===== src/rtl/sseg_pkg.sv =====
// sseg_pkg: shared types and constants for the seven-segment scan controller.
// Holds the scan state enum, the blank segment pattern, the active-low hex
// glyph table ({a,b,c,d,e,f,g,dp}, dp bit left off) and a counter width helper.
package sseg_pkg;

    typedef enum logic {
        BLANK = 1'b0,
        SHOW  = 1'b1
    } state_t;

    localparam logic [7:0] SEG_OFF = 8'hFF;

    // Entry k is the glyph for hex digit k; bit 0 (dp) is always 1 (off) here.
    localparam logic [15:0][7:0] GLYPHS = {
        8'h71, 8'h61, 8'h85, 8'h63,   // F E d C
        8'hC1, 8'h11, 8'h09, 8'h01,   // b A 9 8
        8'h1F, 8'h41, 8'h49, 8'h99,   // 7 6 5 4
        8'h0D, 8'h25, 8'h9F, 8'h03    // 3 2 1 0
    };

    // Bits needed to count 0..n-1, never less than one bit.
    function automatic int cntWidth(input int n);
        return (n <= 2) ? 1 : $clog2(n);
    endfunction

endpackage


===== src/rtl/hex_sseg.sv =====
// hex_sseg: combinational hex nibble + decimal point to active-low segments.
module hex_sseg
    import sseg_pkg::*;
(
    input  logic [3:0] i_hex,
    input  logic       i_dp,
    output logic [7:0] o_seg
);

    // Glyph lookup with the dp segment driven low when the point is lit.
    always_comb begin
        o_seg = {GLYPHS[i_hex][7:1], ~i_dp};
    end

endmodule


===== src/rtl/sseg_scan_ctrl.sv =====
// sseg_scan_ctrl: time-multiplexed scan controller for an N-digit
// common-anode seven-segment display with inter-digit blanking and
// frame-atomic updates through a valid/ready write port.
// Optional leading-zero suppression is enabled by defining SSEG_LZ_BLANK_EN.
module sseg_scan_ctrl
    import sseg_pkg::*;
#(
    parameter int N_DIGITS     = 3,
    parameter int DWELL_CYCLES = 4000,
    parameter int BLANK_CYCLES = 200
) (
    input  logic                  clk,
    input  logic                  rst,
    input  logic                  wr_valid,
    output logic                  wr_ready,
    input  logic [4*N_DIGITS-1:0] wr_data,
    input  logic [N_DIGITS-1:0]   wr_dp,
    output logic [7:0]            seg_n,
    output logic [N_DIGITS-1:0]   an_n,
    output logic                  frame_tick
);

    localparam int PW = cntWidth((DWELL_CYCLES > BLANK_CYCLES) ? DWELL_CYCLES : BLANK_CYCLES);
    localparam int IW = cntWidth(N_DIGITS);
    localparam logic [PW-1:0] DWELL_LAST = PW'(DWELL_CYCLES - 1);
    localparam logic [PW-1:0] BLANK_LAST = PW'((BLANK_CYCLES > 0) ? BLANK_CYCLES - 1 : 0);
    localparam logic [IW-1:0] IDX_LAST   = IW'(N_DIGITS - 1);

    state_t                r_state;
    logic [IW-1:0]         r_idx;
    logic [PW-1:0]         r_phase;
    logic [4*N_DIGITS-1:0] r_actData;
    logic [N_DIGITS-1:0]   r_actDp;
    logic [4*N_DIGITS-1:0] r_pendData;
    logic [N_DIGITS-1:0]   r_pendDp;
    logic                  r_pendValid;
    logic [7:0]            r_seg;
    logic [N_DIGITS-1:0]   r_an;
    logic                  r_tick;

    logic                  w_showDone;
    logic                  w_blankDone;
    logic                  w_frameEnd;
    logic                  w_commit;
    logic                  w_enterShow;
    logic [IW-1:0]         w_nextIdx;
    logic [4*N_DIGITS-1:0] w_viewData;
    logic [N_DIGITS-1:0]   w_viewDp;
    logic [3:0]            w_nibble;
    logic                  w_dpSel;
    logic                  w_litSel;
    logic [N_DIGITS-1:0]   w_lit;
    logic [N_DIGITS-1:0]   w_anShow;
    logic [7:0]            w_decSeg;

    assign w_showDone  = (r_state == SHOW) && (r_phase == DWELL_LAST);
    assign w_blankDone = (r_state == BLANK) && ((BLANK_CYCLES == 0) || (r_phase == BLANK_LAST));
    assign w_frameEnd  = w_showDone && (r_idx == IDX_LAST);
    assign w_commit    = w_frameEnd && r_pendValid;
    assign w_enterShow = w_blankDone || (w_showDone && (BLANK_CYCLES == 0));
    assign w_nextIdx   = w_showDone ? ((r_idx == IDX_LAST) ? '0 : r_idx + IW'(1)) : r_idx;

    // A digit entered on a commit edge must already see the freshly committed value.
    assign w_viewData  = w_commit ? r_pendData : r_actData;
    assign w_viewDp    = w_commit ? r_pendDp   : r_actDp;

    assign wr_ready    = ~r_pendValid;
    assign seg_n       = r_seg;
    assign an_n        = r_an;
    assign frame_tick  = r_tick;

    // Decide which digits are lit; leading zeros go dark only when suppression is built in.
    always_comb begin
        logic anyNz;
        anyNz = 1'b0;
        w_lit = '1;
`ifdef SSEG_LZ_BLANK_EN
        for (int k = N_DIGITS - 1; k >= 0; k--) begin
            anyNz    = anyNz | (|w_viewData[4*k +: 4]) | w_viewDp[k];
            w_lit[k] = anyNz || (k == 0);
        end
`endif
    end

    // Select the nibble, point and anode pattern of the digit about to be shown.
    always_comb begin
        w_nibble = '0;
        w_dpSel  = 1'b0;
        w_litSel = 1'b0;
        w_anShow = '1;
        for (int k = 0; k < N_DIGITS; k++) begin
            if (w_nextIdx == IW'(k)) begin
                w_nibble    = w_viewData[4*k +: 4];
                w_dpSel     = w_viewDp[k];
                w_litSel    = w_lit[k];
                w_anShow[k] = 1'b0;
            end
        end
    end

    hex_sseg u_dec (
        .i_hex (w_nibble),
        .i_dp  (w_dpSel),
        .o_seg (w_decSeg)
    );

    // Scan FSM: phase timing, digit stepping and registered display outputs.
    always_ff @(posedge clk) begin
        if (rst) begin
            r_state <= BLANK;
            r_idx   <= '0;
            r_phase <= '0;
            r_seg   <= SEG_OFF;
            r_an    <= '1;
            r_tick  <= 1'b0;
        end else begin
            r_tick <= w_frameEnd;
            case (r_state)
                BLANK: begin
                    if (w_blankDone) begin
                        r_state <= SHOW;
                        r_phase <= '0;
                    end else begin
                        r_phase <= r_phase + PW'(1);
                    end
                end
                SHOW: begin
                    if (w_showDone) begin
                        r_state <= (BLANK_CYCLES == 0) ? SHOW : BLANK;
                        r_phase <= '0;
                        r_idx   <= w_nextIdx;
                    end else begin
                        r_phase <= r_phase + PW'(1);
                    end
                end
                default: begin
                    r_state <= BLANK;
                    r_phase <= '0;
                end
            endcase
            if (w_enterShow) begin
                r_an  <= w_litSel ? w_anShow : '1;
                r_seg <= w_litSel ? w_decSeg : SEG_OFF;
            end else if (w_showDone) begin
                r_an  <= '1;
                r_seg <= SEG_OFF;
            end
        end
    end

    // Write handshake into the pending buffer and frame-boundary commit to active.
    always_ff @(posedge clk) begin
        if (rst) begin
            r_actData   <= '0;
            r_actDp     <= '0;
            r_pendData  <= '0;
            r_pendDp    <= '0;
            r_pendValid <= 1'b0;
        end else begin
            if (w_commit) begin
                r_actData   <= r_pendData;
                r_actDp     <= r_pendDp;
                r_pendValid <= 1'b0;
            end
            if (wr_valid && !r_pendValid) begin
                r_pendData  <= wr_data;
                r_pendDp    <= wr_dp;
                r_pendValid <= 1'b1;
            end
        end
    end

endmodule

===== config.mk =====
export PLATFORM = asap7
export DESIGN_NAME = sseg_scan_ctrl
export DESIGN_NICKNAME = d
export VERILOG_FILES = /design/src/rtl/sseg_pkg.sv /design/src/rtl/hex_sseg.sv /design/src/rtl/sseg_scan_ctrl.sv
export SDC_FILE = /design/constraint.sdc
export NUM_CORES = 1
export LEC_CHECK = 0
export BUFFER_PORTS_ARGS = -buffer_cell BUFx2_ASAP7_75t_R
export CELL_PAD_IN_SITES_DETAIL_PLACEMENT = 1
export CELL_PAD_IN_SITES_GLOBAL_PLACEMENT = 1
export CORE_AREA = 2 2 11.3 11.5
export CORNER = TC
export CTS_CLUSTER_SIZE = 40
export DETAILED_ROUTE_END_ITERATION = 6
export DIE_AREA = 0 0 13.3 13.5
export GPL_TIMING_DRIVEN = 1
export PLACE_DENSITY = 0.81
export SYNTH_ARGS = -nofsm -noshare
export SYNTH_HDL_FRONTEND = slang
export SYNTH_SLANG_ARGS = --single-unit

===== constraint.sdc =====
# times in ps, capacitances in fF
create_clock -name clk -period 870 [get_ports clk]
set_input_delay 217.5 -clock clk [delete_from_list [all_inputs] [get_ports clk]]
set_output_delay 217.5 -clock clk [all_outputs]
set_load 2 [all_outputs]

==> results.cfg, run 1 <==
[yosys]
syn-cell-area_um2 = 42.0
yosysWarnings = 1
synth-simple-area-share = 0.301
yosysTopAreaCell = DFFHQNx1
yosysUniqueCellTypes = 31
syn-mean-instance-area_um2 = 0.129
synth_nets = 344
ys_seq_area_frac = 0.403
synthAdderAreaFrac = 0.00313
synth_seq_cells = 58
synthCells = 326
synth_top_cells_by_area = DFFHQNx1 40%, NAND2x1 9.4%, OA211x2 7.2%, INVx1 3.4%, AND2x2 3.3%
synthXorXnorAreaFrac = 0.0153
synth_top_area_frac = 0.403
synth-compound-area-share = 0.203
synth_comb_area_leader = simple AND/OR/NAND/NOR gates

[clocking]
cts-root-buf = BUFx2
cts_buffers = 9
clkLatencyLatePin_ps = 61
clock-sinks = 58
post_cts.repair.setup_buffers = 0
cts_hold_buf = 0
cts_max_path_buffers = 2
cts_resized = 0
cts_tree = done
clk_pin_slew_ps = 29
htree_levels = 3

[timing]
min_period_ps = 584
setup_tns_ps = 0
fin_hold_ws_ps = 51.8
min_period_over_period = 0.671
fin_skew_ps = 5.42
tightest_slew_ps = 261
rsz0062_at_grt = no
layout_setup_ws_ps = 286
setup_viol = 0
final_max_slew_viol_count = 0
fmax_ghz = 1.71
relSlewSlack = 0.183
hold_viol = 0

[floorplan]
design.core.area_um2 = 84.8
row_count = 34
start_util = 0.495
die_width_um = 13.3
die_area_um2 = 180
die_h_um = 13.5
io_pins = 31

[worst_setup_path]
endpoint_kind = flip-flop
required_ps = 918
critPathArrivalTime_ps = 632
startpoint_type = flip-flop
reg2reg_slack_ps = 286
path_class = reg2reg
worstPathMaxFanout = 28

[placed_design]
place_area_um2 = 44.5
numPortBuffers = 30
globalplace.congestion = 0.536
dp_slack_ps = 288
dp_hpwl_um = 570

[finish]
layout.nets = 366
final_common_cell = DFFHQNx1
final_cell_mix = 58 x DFFHQNx1, 45 x NAND2x1, 41 x BUFx2, 33 x INVx1, 26 x OA211x2
drive_above_1_share = 0.332
utilization = 0.541
antenna_cells = 0
syn_to_final_growth_pct = 9.24
design_area_um2 = 45.9

[drt]
dr.pass1.iters = 4
ant_nets = 0
drt_iter0_markers = 99
viasPerCell = 6.48
drc = 0
wl_per_cell_um = 1.78
via_count = 2721
wirelength_um = 746

[global_routing]
grt_pass1_vias = 2751
grt_max_degree = 33
track_usage = 0.0519
overflow = 0
grt_pass1_wl_um = 1230

[status]
status = finished clean

[power_and_ir_drop]
ir_worst_vdd_mv = 0.657
power_density_nw_per_um2 = 3150
p_leak_uw = 0.0432

[hold_path]
hold_class = reg2reg

[job]
cap_violations = 0
==> layer usage <==
layer  wire length (um)  global-route usage
M6                    0                   0
M4                   57              0.0236
M7                    0                   0
M2                  307               0.105
M3                  360               0.106
M5                   21              0.0179
==> critical path, cell delays in order, from the launching register on <==
cell and delay [ps]:
DFFHQNx1 72, OR5x1 47, OR4x1 115, NOR2x1 122, AO21x1 50, OAI21x1 63, AND2x2 44, AND3x1 26
AO211x2 24
==> flip-flops by register name (all words and copies together) (netlist names) <==
name	cells
r_actData	12
r_pendData	12
r_phase	12
seg_n	8
an_n	3
r_actDp	3
r_pendDp	3
r_idx	2
frame_tick	1
r_pendValid	1
r_state	1
==> logic make-up (layout without fill, tap and decap cells) <==
kind of cell | Yosys count | after routing
simple gates | 137 | 137
compound gates | 74 | 74
flops | 58 | 58
buf+inv | 52 | 78
xor+xnor | 4 | 4
fa+ha+maj | 1 | 1
==> power by group <==
part | leakage, uW | internal (uW) | switching, uW
Sequential | 0.0127 | 80.9 | 2.07
Clock | 0.00158 | 24.6 | 27.7
Combinational | 0.0289 | 4.73 | 4.31
Total | 0.0432 | 110 | 34.1
==> worst paths after layout <==
kind / startpoint / end / depth (start not counted)
setup / recovery: r_phase[0] / seg_n[7] / 8
hold reg to reg: seg_n[1] / seg_n[1] / 1
setup reg to reg: r_phase[0] / seg_n[7] / 8
hold / removal: seg_n[1] / seg_n[1] / 1
==> Yosys cell counts, drive strengths merged <==
cell type / number
AOI22: 3
OR4: 5
OA211: 26
DFFHQN: 58
MAJ: 1
AO211: 1
AND4: 7
AND2: 16
OAI21: 5
XOR2: 2
NOR2: 15
AO32: 4
NAND3: 6
OAI22: 1
AO21: 12
OA31: 1
OR5: 1
OA21: 13
OR2: 10
INV: 33
AO221: 1
AOI221: 1
AOI21: 6
XNOR2: 2
BUF: 19
AND3: 16
OR3: 16
NAND2: 45
==> cell type report <==
class | instances | area, um2
Fill cell | 598 | 38.9
Multi-Input combinational cell | 216 | 21.9
Sequential cell | 58 | 16.9
Timing Repair Buffer | 30 | 2.19
Tap cell | 68 | 1.98
Inverter | 33 | 1.44
Clock buffer | 14 | 1.33
Clock inverter | 1 | 0.0729
==> per-stage QoR <==
| stage | power, uW | instances |
|---|---|---|
| 4_1_cts | 145 | 420 |
| 3_3_place_gp | 95.3 | 405 |
| 5_1_grt | 148 | 420 |
| 6_report | 144 | 420 |
| 2_1_floorplan | 93.3 | 326 |
| 3_5_place_dp | 95.5 | 405 |
(Power assumes the default switching activity.)
==> inputs of run 2 (changes only) <==
Settings changed: ABC_AREA set to 1, CORE_AREA 2 2 11.3 11.5 to 2 2 12.4 12.6, DIE_AREA 0 0 13.3 13.5 to 0 0 14.4 14.6, PLACE_DENSITY 0.81 to 0.74.
Clock period 870 ps to 520 ps, I/O delays scaled along.
==> results.cfg, run 2 <==
[status]
status = finished clean

[clocking]
cts_tree = done
cts_buffers = 9
cts_hold_buf = 0
cts_max_path_buffers = 2
cts-root-buf = BUFx2
clock-sinks = 58
htree_levels = 3
clkLatencyLatePin_ps = 62
clk_pin_slew_ps = 28
cts_resized = 0
post_cts.repair.setup_buffers = 0

[worst_setup_path]
critPathMaxStageDelay_ps = 88
reg2regPathDepth = 13
worstPathMaxFanout = 11
reg2reg_slack_ps = 107
required_ps = 569
path_cells = NOR2x2 > NAND2x2 > NOR2x2 > AOI21x1 > INVx1 > OAI21x1 > NAND2x2 > INVx2 > NAND2x1 > NAND3x1 > NAND2x1 > OA21x2 > AOI21x1
timing.rr.start = r_phase[9]
startpoint_type = flip-flop
cp.buffers_inverters = 2
endpoint_kind = flip-flop
crit_family = simple AND/OR/NAND/NOR gates
cp-startpoint = r_phase[9]
critical_path.slowest_cell = DFFHQNx1
critPathArrivalTime_ps = 463
rr_endpoint = seg_n[5]
path_class = reg2reg

[timing]
final_max_slew_viol_count = 0
fin_skew_ps = 5.16
min_period_ps = 413
setup_viol = 0
fmax_ghz = 2.42
min_period_over_period = 0.795
hold_viol = 0
tightest_slew_ps = 147
rsz0062_at_grt = no
setup_tns_ps = 0
relSlewSlack = 0.542
fin_hold_ws_ps = 53.1

[yosys]
yosysUniqueCellTypes = 30
synthTopCellsByCount = 58 x DFFHQNx1, 53 x NAND2x1, 45 x INVx1
synth_nets = 369
synth_most_common_cell = DFFHQNx1
syn-mean-instance-area_um2 = 0.129
syn-cell-area_um2 = 45.2
yosysWarnings = 1
synth_seq_cells = 58
yosysTopAreaCell = DFFHQNx1
async_flop_share = 0
ys_seq_area_frac = 0.374
synthCells = 351
synth_ff_type = DFFHQNx1
synth_top_area_frac = 0.374
synth_top_cells_by_area = DFFHQNx1 37%, NAND2x1 10%, OAI21x1 6.5%, AND2x2 6.0%, INVx1 4.4%

[hold_path]
min_to = an_n[2]
hold_depth = 1
hold_start = an_n[2]
hold_class = reg2reg

[drt]
dr.pass1.iters = 2
wl_per_cell_um = 1.70
drc = 0
ant_nets = 0
drt_iter0_markers = 98
viasPerCell = 6.14
via_count = 2837
wirelength_um = 787

[finish]
syn_to_final_growth_pct = 10.7
final_cell_mix = 58 x DFFHQNx1, 53 x NAND2x1, 45 x INVx1, 40 x BUFx2, 31 x AND2x2
top_regs = r_actData (12), r_pendData (12), r_phase (12)
antenna_cells = 0
layout.nets = 400
drive_above_1_share = 0.324
final_common_cell = DFFHQNx1

[placed_design]
numPortBuffers = 30
dp_hpwl_um = 611
globalplace.congestion = 0.549

[global_routing]
grt_pass1_vias = 2687
grt_pass1_wl_um = 1310
track_usage = 0.0480
overflow = 0
grt_max_degree = 40

[floorplan]
die_h_um = 14.6
row_count = 38
start_util = 0.427
design.core.area_um2 = 106
die_area_um2 = 210
io_pins = 31
die_width_um = 14.4

[power_and_ir_drop]
p_leak_uw = 0.0456
ir_worst_vdd_mv = 1.30
power_density_nw_per_um2 = 4780

[job]
cap_violations = 0
[run 2: cell types whose count changed after synthesis, moves of 6 or more]
cell | previous run | this run
OA21x2 | 13 | 3
OAI21x1 | 5 | 25
INVx1 | 33 | 45
OA211x2 | 26 | 16
AOI21x1 | 6 | 13
AND3x1 | 16 | 10
NAND2x2 | 0 | 6
OR3x1 | 16 | 3
NOR2x2 | 0 | 8
AND4x1 | 7 | 0
AND2x2 | 16 | 31
NAND2x1 | 45 | 53
OR2x2 | 10 | 1
[run 2: worst max path at each step]
stage | endpoint | slack, ps | cells after the start
3_3_place_gp | seg_n[5] | 117 | 13
3_5_place_dp | seg_n[5] | 107 | 13
4_1_cts | seg_n[5] | 107 | 13
2_1_floorplan | seg_n[5] | 144 | 11
5_1_grt | seg_n[5] | 90 | 13
6_report | seg_n[5] | 107 | 13
[run 2: metrics by stage]
stage / cells / utilization / power, uW / setup slack [ps] / area (um2)
floorplan: 351 / - / 156 / 144 / 45.2
global placement: 447 / 0.460 / 159 / 117 / 48.7
detailed placement: 447 / 0.460 / 160 / 107 / 48.7
CTS: 462 / 0.473 / 241 / 107 / 50.0
global route: 462 / 0.473 / 247 / 89.6 / 50.0
finish: 462 / 0.473 / 239 / 107 / 50.0
[run 2: power by group]
part / internal (uW) / total, uW / switching (uW) / leakage (uW)
clock network: 38.3 / 85.4 / 47.1 / 0.00148
registers: 135 / 139 / 3.42 / 0.0127
logic: 7.44 / 15.2 / 7.70 / 0.0314
[run 2: cell families after synthesis]
kind of cell,after synthesis,share of synthesized area
DFF,58,0.374
xor gates and xnor gates,2,0.00710
AOI/OAI and AO/OA,81,0.202
buffers and inverters,64,0.0787
and+or+nand+nor,146,0.338
[run 2: final cells by class]
cell class / count / area [um2]
clock buffer: 14 / 1.28
clock inverter: 1 / 0.0729
fill: 726 / 55.8
inverter: 51 / 2.38
multi-input combinational: 229 / 24.7
sequential: 58 / 16.9
tap: 76 / 2.22
timing repair buffer: 33 / 2.45
[run 2: layer usage]
layer | wire length (um) | GRT usage | vias to the layer above
M3 | 346 | 0.0842 | 82
M5 | 17 | 0.0152 | 0
M6 | 0 | 0 | 0
M1 | - | - | 1189
M7 | 0 | 0 | -
M4 | 57 | 0.0231 | 16
M2 | 366 | 0.113 | 1550
==> inputs of run 3 (changes only) <==
Clock period 520 ps to 380 ps, I/O delays scaled along.
==> results.cfg, run 3 (synthesis results as in run 2) <==
[drt]
drt_iter0_markers = 74
wirelength_um = 850
wl_per_cell_um = 1.65
ant_nets = 0
via_count = 3024
drc = 0
dr.pass1.iters = 2
viasPerCell = 5.88

[timing]
setup_viol = 0
relSlewSlack = 0.669
tightest_slew_ps = 106
fmax_ghz = 2.72
layout_setup_ws_ps = 11.9
min_period_ps = 368
hold_viol = 0
fin_skew_ps = 6.01
min_period_over_period = 0.969
rsz0062_at_grt = yes
final_max_slew_viol_count = 0

[power_and_ir_drop]
ir_worst_vdd_mv = 2.27
power_density_nw_per_um2 = 6200
p_leak_uw = 0.0585
power_frac_seq = 0.545
swShare = 0.249
combinationalPowerShare = 0.065
p_sw_uw = 86.4
clkPwrFrac = 0.390
total_power_uw = 348
power.internal_uw = 261

[worst_setup_path]
critical_path.slowest_cell = DFFHQNx2
path_class = reg2reg
critPathMaxStageDelay_ps = 76
startpoint_type = flip-flop
endpoint_kind = flip-flop
path_cells = NOR2x2 > NAND2x2 > NOR2x2 > BUFx6f > NAND3x2 > OAI21x1 > BUFx3 > NAND3x1 > NAND3x2 > BUFx3 > NAND3x1 > NAND2x1 > AOI21x1 > AOI21x1
critPathArrivalTime_ps = 429
required_ps = 441
worstPathMaxFanout = 6

[global_routing]
grt_max_degree = 40
grt_pass1_vias = 2830
track_usage = 0.0506
grt_pass1_wl_um = 1390
overflow = 0

[clocking]
cts_buffers = 9
clkLatencyLatePin_ps = 65
cts_max_path_buffers = 2
htree_levels = 3
clock-sinks = 58
cts_hold_buf = 0
cts-root-buf = BUFx2
cts_tree = done
clk_pin_slew_ps = 33

[finish]
ff_latch_area_um2 = 17.0
final_cell_mix = 55 x DFFHQNx1, 51 x NAND2x1, 46 x BUFx3, 44 x INVx1, 40 x BUFx2
antenna_cells = 0
multi_input_area_um2 = 25.6
fillCellCount = 742
final_common_cell = DFFHQNx1
drive_above_1_share = 0.432
syn_to_final_growth_pct = 24.0
top_regs = r_actData (12), r_pendData (12), r_phase (12)
layout.nets = 451

[job]
cap_violations = 0

[floorplan]
die_h_um = 14.6
die_width_um = 14.4
start_util = 0.427
die_area_um2 = 210
design.core.area_um2 = 106
row_count = 38
io_pins = 31

[placed_design]
dp_hpwl_um = 639
numPortBuffers = 30
globalplace.congestion = 0.549
dp_slack_ps = -6.78

[hold_path]
hold_class = in2reg

[status]
status = finished clean
## run 3: cell count changes in the layout (fill, tap and decap cells not counted), sizes merged
| cell | previous run | this run |
|---|---|---|
| BUF | 47 | 96 |
| INV | 52 | 54 |
| NAND2 | 59 | 60 |
## run 3: metrics by stage
| stage | setup TNS, ps | hold slack, ps | utilization | instance area (um2) | instances |
|---|---|---|---|---|---|
| 5_1_grt | -24.3 | 32.5 | 0.529 | 56.0 | 514 |
| 3_5_place_dp | -13.3 | 53.7 | 0.481 | 50.9 | 471 |
| 6_report | 0 | 38.0 | 0.529 | 56.0 | 514 |
| 3_3_place_gp | -7.22 | 53.5 | 0.481 | 50.9 | 471 |
| 4_1_cts | 0 | 36.7 | 0.499 | 52.8 | 489 |
| 2_1_floorplan | 0 | 51.9 | - | 45.2 | 351 |
## run 3: what timing repair did
| action | CTS | global route |
|---|---|---|
| endpoints found under the setup margin | 5 | 7 |
| pin swaps | 1 | 22 |
| gates resized for setup | 3 | 11 |
| setup buffers | 2 | 24 |
| gates cloned | 0 | 1 |
## run 3: layer usage
| metal | wire (um) | vias to the layer above | track usage |
|---|---|---|---|
| M6 | 0 | 0 | 0 |
| M1 | - | 1290 | - |
| M7 | 0 | - | 0 |
| M3 | 387 | 81 | 0.0899 |
| M2 | 378 | 1635 | 0.116 |
| M4 | 63 | 18 | 0.0243 |
| M5 | 20 | 0 | 0.0180 |
## run 3: power groups by stage
stage,Combinational (uW),Clock [uW],Sequential [uW]
final,22.5,136,190
after global routing,24.1,143,190
after CTS,22.7,137,190
after detailed placement,22.5,0,197
after global placement,22.2,0,198
after floorplan,16.3,0,197
## run 3: cell type report
class | instances | share of cell area
clock buffer | 13 | 0.0250
clock inverter | 3 | 0.00390
multi-input combinational | 230 | 0.457
sequential | 58 | 0.303
tap | 76 | 0.0396
timing repair buffer | 83 | 0.129
inverter | 51 | 0.0427
## run 3: path summary, 6_finish.rpt
check                  start     endpoint  slack (ps)  cells after the start
hold / removal           rst  r_pendValid          38                      2
setup / recovery  r_phase[8]     seg_n[4]          12                     14
setup reg to reg  r_phase[8]     seg_n[4]          12                     14
hold reg to reg     seg_n[3]     seg_n[3]          53                      1
## run 3: worst max-delay path: cells and delay by family (launching register included)
| family | cells | cell delay, ps |
|---|---|---|
| and+or+nand+nor | 8 | 152 |
| DFF | 1 | 76 |
| buffers and inverters | 3 | 78 |
| AOI/OAI and AO/OA | 3 | 54 |
